===== src/rtl/nibble_subtractor.sv =====
// Serial subtractor: one 4-bit lookahead slice per clock, LSB slice first.
// Define SUB_OVERFLOW_EN to add a signed-overflow output.
module nibble_subtractor #(
    parameter int WIDTH = 16
) (
    input  logic             clock,
    input  logic             reset,
    input  logic             start,
    input  logic [WIDTH-1:0] a,
    input  logic [WIDTH-1:0] b,
    output logic             busy,
    output logic             done,
    output logic [WIDTH-1:0] diff,
`ifdef SUB_OVERFLOW_EN
    output logic             borrow_out,
    output logic             overflow
`else
    output logic             borrow_out
`endif
);

    localparam int NIB = WIDTH / 4;
    localparam int IW  = (NIB > 1) ? $clog2(NIB) : 1;

    typedef enum logic [1:0] {
        IDLE = 2'd0,
        RUN  = 2'd1,
        DONE = 2'd2
    } state_t;

    state_t          state, state_nx;
    logic [WIDTH-1:0] a_q, b_q;
    logic [IW-1:0]   idx;
    logic            carry;
    logic            last;
    logic            accept;
    logic [3:0]      sa, sb, g, p, sum;
    logic [4:0]      c;

    assign last   = (idx == IW'(NIB - 1));
    assign accept = start && (state == IDLE || state == DONE);
    assign busy   = (state == RUN);
    assign done   = (state == DONE);

    always_ff @(posedge clock) begin
        if (reset) state <= IDLE;
        else       state <= state_nx;
    end

    always_comb begin
        state_nx = state;
        case (state)
            IDLE:    if (start) state_nx = RUN;
            RUN:     if (last) state_nx = DONE;
            DONE:    state_nx = start ? RUN : IDLE;
            default: state_nx = IDLE;
        endcase
    end

    // a - b computed as a + ~b + 1, carry threaded between slices
    always_comb begin
        sa   = a_q[4*idx +: 4];
        sb   = b_q[4*idx +: 4];
        g    = sa & ~sb;
        p    = sa ^ ~sb;
        c    = '0;
        c[0] = carry;
        for (int i = 0; i < 4; i++) begin
            c[i+1] = g[i] | (p[i] & c[i]);
        end
        sum = p ^ c[3:0];
    end

    always_ff @(posedge clock) begin
        if (reset) begin
            a_q        <= '0;
            b_q        <= '0;
            idx        <= '0;
            carry      <= 1'b1;
            diff       <= '0;
            borrow_out <= 1'b0;
`ifdef SUB_OVERFLOW_EN
            overflow   <= 1'b0;
`endif
        end else if (accept) begin
            a_q   <= a;
            b_q   <= b;
            idx   <= '0;
            carry <= 1'b1;
        end else if (state == RUN) begin
            diff[4*idx +: 4] <= sum;
            carry            <= c[4];
            if (last) begin
                idx        <= '0;
                borrow_out <= ~c[4];
`ifdef SUB_OVERFLOW_EN
                overflow   <= (a_q[WIDTH-1] != b_q[WIDTH-1]) &&
                              (sum[3] != a_q[WIDTH-1]);
`endif
            end else begin
                idx <= idx + IW'(1);
            end
        end
    end

endmodule


===== config.mk =====
export PLATFORM = ihp-sg13g2
export DESIGN_NAME = nibble_subtractor
export DESIGN_NICKNAME = d
export VERILOG_FILES = /design/src/rtl/nibble_subtractor.sv
export SDC_FILE = /design/constraint.sdc
export NUM_CORES = 1
export LEC_CHECK = 0
export BUFFER_PORTS_ARGS = -buffer_cell sg13g2_buf_2
export CELL_PAD_IN_SITES_DETAIL_PLACEMENT = 0
export CELL_PAD_IN_SITES_GLOBAL_PLACEMENT = 1
export CORE_ASPECT_RATIO = 2
export CORE_MARGIN = 30
export CORE_UTILIZATION = 40
export CTS_CLUSTER_SIZE = 5
export DETAILED_ROUTE_END_ITERATION = 8
export PLACE_DENSITY_LB_ADDON = 0.3
export SLEW_MARGIN = 15
export SYNTH_ARGS = -nofsm -noshare
export SYNTH_HDL_FRONTEND = slang
export SYNTH_SLANG_ARGS = --single-unit

===== constraint.sdc =====
create_clock -name clock -period 1.2 [get_ports clock]
set_clock_uncertainty 0.05 [all_clocks]
set_input_delay 0.18 -clock clock [delete_from_list [all_inputs] [get_ports clock]]
set_output_delay 0.18 -clock clock [all_outputs]
set_load 0.05 [all_outputs]

---- After elaboration in Yosys (flattened, before gate mapping) ----
Cells that the tools add are included.
storage, ports and cells
  bits in registers ....................... 54
  input port bits ......................... 35
  output and inout bits ................... 19
cells by class
  $add $sub $neg .......................... 2
  equal/unequal tests ..................... 5
  shift operators ......................... 4
  mux-type cells .......................... 6
  bitwise logic cells ..................... 14
  reduce and logical (&&, ||, !) cells .... 7
operator list
  kind                                                    count
  negation 4 -> 34 bit                                    1
  variable shift 4 x 34 -> 16 bit (first input constant)  1
  indexed part select 4 x 34 -> 16 bit                    1
  indexed part select 16 x 5 -> 4 bit                     2
  bitwise mux 16 bit                                      1
  bitwise XOR 4 bit                                       2
  2-to-1 mux 2 bit                                        3
  one-hot mux 2 bit (3 select lines)                      1
  bitwise AND 1 bit                                       4
  bitwise AND 4 bit                                       1
  == test 2 bit (second input constant)                   2
  NOT 4 bit                                               1
  OR 1 bit                                                4
  AND reduction 2 bit                                     2
  AND reduction 3 bit                                     1
  adder 2 x 1 -> 2 bit (second input constant)            1
  == test 2 x 1 -> 1 bit (second input constant)          1
  logical NOT 2 bit                                       1
  inequality test 2 x 1 -> 1 bit (second input constant)  1
  inequality test 2 bit (second input constant)           1
  NOT 1 bit                                               2
  OR reduction 2 bit                                      1
  logical AND 1 bit                                       1
  logical OR 1 bit                                        1
  2-to-1 mux 1 bit                                        1

---- Depth between registers and ports, before layout ----
Gate-level depths: netlist (run 1).
  depth in word-level cells ............... 12
  mapped depth ............................ 8
  depth with buffers taken out ............ 6

---- Least setup slack after synthesis (run 1) ----
No wires, ideal clock.
  kind .................................... flip-flop to flip-flop
  start ................................... reg idx[0]
  end ..................................... reg diff[3]
  library setup time ...................... 0.131 ns
  data arrival time ....................... 1.156 ns
  slack ................................... -0.137 ns
  cell stages (with the launch flop) ...... 8
  buffers on the path ..................... 1
  clock period less this slack ............ 1.337 ns
  cells stage by stage .................... dfrbpq_1 -> buf_16 -> mux4_1 -> nand2b_1 -> a221oi_1 -> o21ai_1 -> xor2_1 -> a21oi_1
on the way
  longest elaborated chain between the ends .. 12
  elaborated cells between the ends (all ways) .. 16
  those cells by class .................... 1 x add/sub; 4 x shift; 1 x mux; 10 x bitwise
ends and longest elaborated chain
  what                                  RTL line  text
  start: declaration                    33        logic [IW-1:0] idx;
  start signal: assignment              101       idx <= idx + IW'(1);
  indexed part select 16 x 5 -> 4 bit   63        sb = b_q[4*idx +: 4];
  NOT 4 bit                             64, 65
  bitwise XOR 4 bit                     65        p = sa ^ ~sb;
  bitwise AND 1 bit                     69        c[i+1] = g[i] | (p[i] & c[i]);
  OR 1 bit                              69
  bitwise AND 1 bit                     69
  OR 1 bit                              69
  bitwise AND 1 bit                     69
  OR 1 bit                              69
  bitwise XOR 4 bit                     71        sum = p ^ c[3:0];
  indexed part select 4 x 34 -> 16 bit  91        diff[4*idx +: 4] <= sum;
  bitwise mux 16 bit (*)                91
  end signal: indexed assignment        91
  end: declaration                      13        output logic [WIDTH-1:0] diff,
Mark *: on every way between the ends. The rest lies on a longest branch, timed or not.
A chain may end at the register's enable or synchronous reset.

---- Final worst setup path (run 1) ----
  start ................................... reg idx[0]
  end ..................................... reg diff[7]
Same word-level chain as after synthesis.

==> results of run 1 <==
[synth_stat cells, drive strengths merged (2+ instances only)]
cell    instances
o21ai          11
nand3           5
a21o            2
dfrbpq         54
xor2            5
nand2          75
nand2b          8
xnor2           3
buf            19
nor2           20
nor2b           3
mux4            8
inv             7
nor3           12
a21oi          40
[repair_timing]
action | 4_1_cts | 5_1_grt
gates resized for setup | 7 | 7
setup buffers | 3 | 0
pin swaps | 4 | 5
setup endpoints to repair | 18 | 19
[state kept, by name, indices dropped and copies added, names as in the netlist]
register    count
a_q            16
b_q            16
borrow_out      1
carry           1
idx             2
state           2
diff           16
[through the flow]
stage	instances	hold WS, ps	instance area, um2	TNS, ps	util
after global routing	446	95.6	6320	-4020	0.544
final	446	120	6320	-2350	0.544
after floorplan	330	227	5170	-571	-
after detailed placement	428	231	5970	-2350	0.515
after global placement	428	225	5970	-2090	0.515
after CTS	446	103	6290	-2270	0.542
[cell type report]
class | instances | area [um2] | area share
Sequential cell | 54 | 2650 | 0.419
Timing Repair Buffer | 119 | 1040 | 0.165
Multi-Input combinational cell | 196 | 1940 | 0.307
Tie cell | 54 | 392 | 0.0620
Inverter | 7 | 39.9 | 0.00631
Clock buffer | 14 | 249 | 0.0393
Clock inverter | 2 | 10.9 | 0.00172
[report_power, final]
group	switching, uW	internal, uW	total (uW)
logic	273	225	498
registers	37.4	2540	2580
clock network	438	604	1040
total	748	3370	4120
[routing by layer]
layer	global-route usage	part of all wire	up-vias
Metal2	0.148	0.60	993
Metal1	-	-	1256
Metal5	0	0.0037	-
Metal3	0.0666	0.36	41
Metal4	0	0.035	4
[cell families after synthesis]
group           count (synthesis)
simple gates                  126
buf+inv                        26
compound gates                 54
xor+xnor                        8
flops                          54
other cells                     1
mux                             8
[final timing paths]
kind,from,to,slack (ps),depth (start not counted)
hold / removal,b[14],b_q[14],120,3
setup / recovery,idx[0],diff[7],-170,7
hold reg to reg,diff[10],diff[10],240,2
setup reg to reg,idx[0],diff[7],-170,7
[worst max-delay path, delay by kind of cell (launching register included)]
| family | cells | cell delay, ps |
|---|---|---|
| mux | 1 | 250 |
| flops | 1 | 240 |
| compound gates | 3 | 380 |
| simple gates | 1 | 100 |
| xor+xnor | 1 | 120 |
| buf+inv | 1 | 110 |
==> qor.yml, run 1 <==
yosysSeqAreaShare: 0.553
synthMuxAreaShare: 0.0637
clockBufferDepth: 2
synth_seq_cells: 54
status: "finished, violations left"
drv_fanout: 0
power-per-cell-area_nw_per_um2: 652
yosysTopAreaCell: "dfrbpq_1"
clk_latency_ps: 180
timing.fmax_mhz: 733
setup_ws_ps: -165
leakagePower_uw: 0.354
layout.nets: 476
ys_warn_count: 1
wl_metal3_mm: 3.81
slew_headroom: 0.918
critPathMaxStageDelay_ps: 250
clock-sinks: 54
cp-start-kind: "register"
fp.coreArea_um2: 11600
violations: "negative setup slack"
rsz0062_at_grt: "true"
io_buffers: 53
synth_cell_types: 23
syn_inst: 277
drt-vias-per-instance: 5.14
critPathRequiredTime_ps: 1200
finalHoldViolations: 0
dp_hpwl_mm: 8.96
cp_cell_sequence: "mux4_1 -> nand2b_1 -> a221oi_1 -> o21ai_1 -> xor2_1 -> buf_2 -> a21oi_1"
vias: 2294
syn_to_final_growth_pct: 32.2
fin_crit_sh: 1.14
synth_area_leaders: "dfrbpq_1, nand2_1, a21oi_1"
period_needed_ps: 1370
routedWlPerCell_um: 23.7
synth-simple-area-share: 0.204
initial_utilization: 0.412
drt-pass1-iter-count: 4
grt_overflow_total: 0
synth_area_um2: 4780
clkTransAtPathRegs_ps: 30
grt_max_degree: 9
place_ws_ps: -178
final_cell_mix: "nand2_1, buf_2, buf_1"
synth_comb_area_leader: "simple AND/OR/NAND/NOR gates"
numCtsBuffers: 9
worstPathArrival_ps: 1370
worst_pin_slew_ps: 205
htree_num_levels: 3
synthXorXnorAreaFrac: 0.0243
wl_metal2_mm: 6.36
layout_commonest_cell: "nand2_1"
ant_nets: 0
gp_congestion: 0.513
taps: 0
dieArea_um2: 29500
drv_slew: 0
cp-end-kind: "register"
hold_path_class: "in -> reg"
cts_tree: "built"
crit_slowest_cell: "mux4_1"
nFillCells: 693
maxCapViolations: 0
finalSetupViolations: 18
drc_errors: 0
antenna_found_initial: 0
grt_pass1_vias: 2339
diodes: 0
hold_buffers: 0
rows: 40
ys.flop_type: "dfrbpq_1"
die_y_um: 215
cp_max_fo: 6
ios: 54
power_uw: 4120
synth_compound_area_frac: 0.105
track_usage: 0.0510
max-vdd-ir-drop_v: 0.00604
die_w_um: 137
root_buffer: "buf_8"
final_layout_size_suffix_gt1_frac: 0.197
netlist.area_leader.share: 0.553
drt_iter0_drc: 131
worstSetupPathType: "reg -> reg"
wirelength_mm: 10.6
avgSynthCellArea_um2: 17.3
routed-wl-metal4_um: 371
grt_pass1_wl_mm: 16.0
(Power assumes the default switching activity.)
==> inputs of run 2 (changes only) <==
ABC_AREA = 1   (was unset)
CORE_UTILIZATION = 39   (was 40)
==> run 2 against run 1 <==
Against the previous run: the run still ends with negative setup slack unresolved; cell count increased by 1.6%; non-clock buffer count decreased by 3; utilization decreased by 0.94 points; setup slack improved by 17 ps; wire length decreased by 6.8%; sequential share of layout area increased by 0.50 points; fmax increased by 1.2%; flip-flop and latch count unchanged; global-route usage decreased by 0.55 points; critical path type unchanged; critical endpoint is now diff[1]; largest power group unchanged.
==> qor.yml, run 2 <==
layout.nets: 488  # +2.5%
layout_commonest_cell: "buf_2"
max-vdd-ir-drop_v: 0.00732  # +21%
gp_congestion: 0.504  # -1.7%
clock-sinks: 54  # unchanged
antenna_found_initial: 0  # unchanged
dp_hpwl_mm: 8.19  # -8.6%
power_uw: 4130  # +0.36%
syn_to_final_growth_pct: 33.3
vias: 2291  # -0.13%
avgSynthCellArea_um2: 16.3  # -5.7%
reg2reg_to: "diff[1]"
drv_slew: 0  # unchanged
final_cell_mix: "buf_2, tiehi, dfrbpq_1"
critPathMostFrequentCell: "nor2_2"
htree_num_levels: 3  # unchanged
r2r_setup_slack_ps: -150  # +20 ps
hold_path_class: "in -> reg"
drc_errors: 0  # unchanged
timing.fmax_mhz: 742  # +1.2%
r2r_cells: 11  # +4
ys.flop_type: "dfrbpq_1"
hold_buffers: 0  # unchanged
synth_seq_cells: 54  # unchanged
cp_cell_sequence: "buf_1 -> nand2_2 -> nor2_2 -> nor2_2 -> nand2_2 -> nor2_2 -> o21ai_1 -> buf_1 -> xnor2_1 -> buf_2 -> a21oi_1"
synth_area_leaders: "dfrbpq_1, a21oi_1, o21ai_1"
routedWlPerCell_um: 21.8  # -8.3%
status: "finished, violations left"
intPower_uw: 3340  # -0.78%
ant_nets: 0  # unchanged
track_usage: 0.0455  # -0.00551
pwr-share-clk: 0.236  # -0.017
grt_max_degree: 9  # unchanged
fin_crit_sh: 1.12  # -0.0140
critPathMaxStageDelay_ps: 230  # -20 ps
root_buffer: "buf_8"
synth_cell_types: 20  # -13%
design_area_um2: 6250  # -1.1%
worstPathArrival_ps: 1360  # about the same
drt-pass1-iter-count: 4  # unchanged
slew_headroom: 0.926  # +0.00748
diodes: 0  # unchanged
cp_max_fo: 5  # -1
grt_pass1_wl_mm: 14.6  # -9.2%
drv_fanout: 0  # unchanged
rows: 40  # unchanged
p_sw_frac: 0.191  # +0.00925
final_layout_size_suffix_gt1_frac: 0.254  # +0.0566
synthTopCellsByCount: "dfrbpq_1, a21oi_1, o21ai_1, inv_1, nand2_1"
taps: 0  # unchanged
seqPwrFrac: 0.631  # +0.005
maxCapViolations: 0  # unchanged
violations: "negative setup slack"
min_from: "reset"
synth_area_um2: 4690  # -1.9%
worstSetupPathType: "reg -> reg"
syn_inst: 288  # +4.0%
setup_ws_ps: -148  # +16.8 ps
share_comb_of_total_power: 0.133  # +0.012
yosysSeqAreaShare: 0.564  # +0.0110
numCtsBuffers: 9  # unchanged
cp-start-kind: "register"
ios: 54  # unchanged
wl_metal2_mm: 5.88  # -7.6%
fp.coreArea_um2: 11700  # +0.62%
grt_pass1_vias: 2285  # -2.3%
ys_warn_count: 1  # unchanged
drt_iter0_drc: 85  # -35%
finalHoldViolations: 0  # unchanged
post-route-util: 0.535  # -0.00944
yosysMostFrequentCell: "dfrbpq_1"
postPlaceCellArea_um2: 5860  # -1.9%
crit_end: "diff[1]"
wirelength_mm: 9.85  # -6.8%
cp-end-kind: "register"
cp-startpoint: "idx[1]"
clockBufferDepth: 2  # unchanged
clkTransAtPathRegs_ps: 30  # about the same
die_y_um: 215  # +0.21%
net-switching-power_uw: 789  # +5.5%
top_regs: "a_q x16, b_q x16, diff x16"
timing.rr.start: "idx[1]"
yosysTopAreaCell: "dfrbpq_1"
worst_pin_slew_ps: 187  # -18.8 ps
wl_metal3_mm: 3.83  # +0.58%
power-per-cell-area_nw_per_um2: 661  # +1.5%
critPathRequiredTime_ps: 1210  # about the same
rsz0062_at_grt: "true"
netlist.area_leader.share: 0.564  # +0.0110
initial_utilization: 0.401  # -0.0105
grt_overflow_total: 0  # unchanged
drt-vias-per-instance: 5.06  # -1.7%
crit_slowest_cell: "dfrbpq_2"
leakagePower_uw: 0.361  # +1.9%
die_w_um: 138  # +0.16%
dieArea_um2: 29600  # +0.37%
clk_latency_ps: 180  # about the same
finalSetupViolations: 18  # unchanged
routed-wl-metal4_um: 147  # -60%
io_buffers: 53  # unchanged
period_needed_ps: 1350  # -16.8 ps
cts_tree: "built"
==> run 2: metal layers <==
layer	global-route usage	share of wire	vias to the layer above
Metal1	-	-	1282
Metal3	0.0627	0.39	32
Metal4	0	0.015	0
Metal5	0	0	-
Metal2	0.128	0.60	977
==> run 2: metrics by stage <==
step / instances / TNS (ps) / worst slack [ps] / hold slack [ps]
2_1_floorplan: 341 / 0 / 1.24 / 183
3_3_place_gp: 433 / -2070 / -173 / 230
3_5_place_dp: 433 / -2430 / -209 / 231
4_1_cts: 451 / -1760 / -128 / 74.6
5_1_grt: 453 / -3660 / -246 / 70.0
6_report: 453 / -2010 / -148 / 84.9
==> run 2: how the worst min path moves through the flow <==
stage	to	slack [ps]	cells past startpoint
finish	state[0]	80	2
global route	state[0]	70	2
CTS	state[0]	70	2
global placement	b_q[15]	230	2
detailed placement	b_q[10]	230	2
floorplan	state[0]	180	1
==> run 2: layout make-up <==
class / instances / area, um2
fillers: 728 / 5430
tie cells: 54 / 392
clock inverters: 2 / 10.9
inverters: 40 / 238
repair buffers: 116 / 1030
flip-flops and latches: 54 / 2650
clock buffers: 9 / 212
multi-input cells: 178 / 1720
==> run 2: cell families (layout without fill, tap and decap cells) <==
family                 after synthesis  in the layout  share of synthesized area
AO/OA/AOI/OAI                      112            112                      0.220
XOR/XNOR                             6              6                     0.0186
buffers and inverters               55            167                     0.0832
flip-flops                          54             54                      0.564
other                                1             54                    0.00155
AND/OR/NAND/NOR                     60             60                      0.112
==> run 2: timing repair <==
action                                 in CTS  in global routing
setup buffers                               7                  3
resized for setup                          14                  8
setup endpoints to repair                  18                 18
endpoints found under the hold margin       0                  0
pin swaps                                   9                 15
==> run 2: critical path: cells and delay by family, from the launching register on <==
family                 cells  cell delay [ps]
AO/OA/AOI/OAI              2              160
XOR/XNOR                   1              150
buffers and inverters      3              330
flip-flops                 1              230
AND/OR/NAND/NOR            5              310
==> run 2: power by group through the flow <==
stage          clock network [uW]  logic [uW]  registers, uW
3_5_place_dp                    0         498           2630
2_1_floorplan                   0         281           2650
6_report                      975         549           2610
5_1_grt                      1050         610           2620
3_3_place_gp                    0         491           2630
4_1_cts                       995         539           2610
==> inputs of run 3 (changes only) <==
GPL_TIMING_DRIVEN = 0   (was unset)
==> run 3 against run 2 <==
Against the previous run: the flow still finishes with violations (negative setup slack); setup slack lost 41 ps; total power increased by 2.5%; sequential power is essentially flat; die area unchanged; critical path type unchanged; highest routed layer unchanged.
==> qor.yml, run 3 (synthesized netlist as in run 2, its figures left out) <==
status: "finished, violations left"
violations: "negative setup slack"
setup_ws_ps: -190  # -41.3 ps
root_buffer: "buf_8"
taps: 0  # unchanged
drt_iter0_drc: 130  # +53%
nFillCells: 697  # -4.3%
grt_overflow_total: 0  # unchanged
r2r_setup_slack_ps: -190  # -40 ps
rows: 40  # unchanged
clk_latency_ps: 180  # about the same
dieArea_um2: 29600  # unchanged
top_regs: "a_q x16, b_q x16, diff x16"
drt-pass1-iter-count: 4  # unchanged
cp_max_fo: 7  # +2
worstSetupPathType: "reg -> reg"
finalHoldViolations: 0  # unchanged
min_from: "reset"
drt-vias-per-instance: 5.14  # +1.5%
min_to: "state[0]"
timing.rr.start: "idx[0]"
io_buffers: 53  # unchanged
routed-wl-metal4_um: 430  # +190%
wl_metal3_mm: 4.27  # +11%
r2r_cells: 13  # +2
cp-start-kind: "register"
critPathRequiredTime_ps: 1210  # about the same
clockBufferDepth: 2  # unchanged
grt_pass1_wl_mm: 16.3  # +12%
diodes: 0  # unchanged
finalSetupTns_ps: -2120  # -109 ps
routedWlPerCell_um: 24.6  # +13%
cts_tree: "built"
grt_max_degree: 9  # unchanged
dp_hpwl_mm: 8.83  # +7.9%
hold_buffers: 0  # unchanged
layout_commonest_cell: "buf_2"
drv_slew: 0  # unchanged
cp-end-kind: "register"
fin_crit_sh: 1.16  # +0.0344
power_uw: 4240  # +2.5%
fp.coreArea_um2: 11700  # unchanged
ant_nets: 0  # unchanged
initial_utilization: 0.401  # unchanged
wl_metal2_mm: 6.39  # +8.7%
reg2reg_to: "diff[15]"
track_usage: 0.0519  # +0.00639
max-vdd-ir-drop_v: 0.00975  # +33%
slew_headroom: 0.842  # -0.0834
hold_depth: 2  # unchanged
wirelength_mm: 11.1  # +12%
final_cell_mix: "buf_2, tiehi, dfrbpq_1"
antenna_found_initial: 0  # unchanged
vias: 2311  # +0.87%
drv_fanout: 0  # unchanged
final_layout_size_suffix_gt1_frac: 0.276  # +0.0217
maxCapViolations: 0  # unchanged
numCtsBuffers: 9  # unchanged
design_area_um2: 6320  # +1.0%
power-per-cell-area_nw_per_um2: 671  # +1.4%
die_w_um: 138  # unchanged
highest-signal-layer: "Metal4"
drc_errors: 0  # unchanged
htree_num_levels: 3  # unchanged
period_needed_ps: 1390  # +41.3 ps
worstPathArrival_ps: 1400  # +40 ps
timing.fmax_mhz: 720  # -3.0%
postPlaceCellArea_um2: 5670  # -3.2%
grt_pass1_vias: 2327  # +1.8%
rsz0062_at_grt: "true"
clock-sinks: 54  # unchanged
worst_pin_slew_ps: 396  # +209 ps
syn_to_final_growth_pct: 34.7
layout.nets: 480  # -1.6%
ios: 54  # unchanged
clkTransAtPathRegs_ps: 30  # about the same
finalSetupViolations: 18  # unchanged
gp_congestion: 0.508  # +0.91%
hold_path_class: "in -> reg"
die_y_um: 215  # unchanged
leakagePower_uw: 0.367  # +1.6%
## run 3: layout make-up
cell class | instances | area (um2) | area share
buffer | 13 | 96.2 | 0.0152
clock buffer | 14 | 249 | 0.0394
clock inverter | 2 | 10.9 | 0.00172
inverter | 40 | 243 | 0.0385
multi-input combinational | 178 | 1750 | 0.277
sequential | 54 | 2650 | 0.419
tie | 54 | 392 | 0.0621
timing repair buffer | 95 | 929 | 0.147
## run 3: per-layer routing
metal | up-vias | GRT usage
Metal4 | 0 | 0.00157
Metal3 | 41 | 0.0682
Metal1 | 1265 | -
Metal5 | - | 0
Metal2 | 1005 | 0.149
## run 3: worst max-delay path by stage
stage	start	end	slack [ps]
after floorplan	idx[1]	carry	1
after global placement	idx[0]	diff[2]	-240
after detailed placement	idx[0]	diff[5]	-460
after CTS	idx[0]	diff[3]	-180
after global routing	idx[0]	diff[7]	-320
final	idx[0]	diff[15]	-190
## run 3: worst max-delay path, stage by stage (launching register included)
cell,delay (ps)
dfrbpq_2,210
buf_16,90
buf_1,70
nor2_2,60
a22oi_1,110
nand2_2,100
xnor2_1,120
nand2_1,60
nand2_2,70
nand2_2,50
nand2_2,50
nand2_2,50
nand2_2,110
a21oi_2,80
## run 3: what timing repair did
| action | 4_1_cts | 5_1_grt |
|---|---|---|
| setup buffers | 20 | 11 |
| endpoints found under the setup margin | 46 | 44 |
| pin swaps | 15 | 13 |
| gates resized for setup | 29 | 18 |
| endpoints found under the hold margin | 0 | 0 |
## run 3: report_power, final
| part | internal, uW | switching (uW) | total [uW] |
|---|---|---|---|
| registers | 2570 | 36.5 | 2600 |
| clock network | 604 | 440 | 1040 |
| logic | 228 | 359 | 587 |
## run 3: through the flow
stage | cells | hold WS, ps | util | setup WS, ps
floorplan | 341 | 183 | - | 1.24
global placement | 394 | 227 | 0.476 | -240
global route | 450 | 78.1 | 0.541 | -316
detailed placement | 409 | 230 | 0.485 | -456
finish | 450 | 84.4 | 0.541 | -190
CTS | 444 | 69.9 | 0.530 | -184
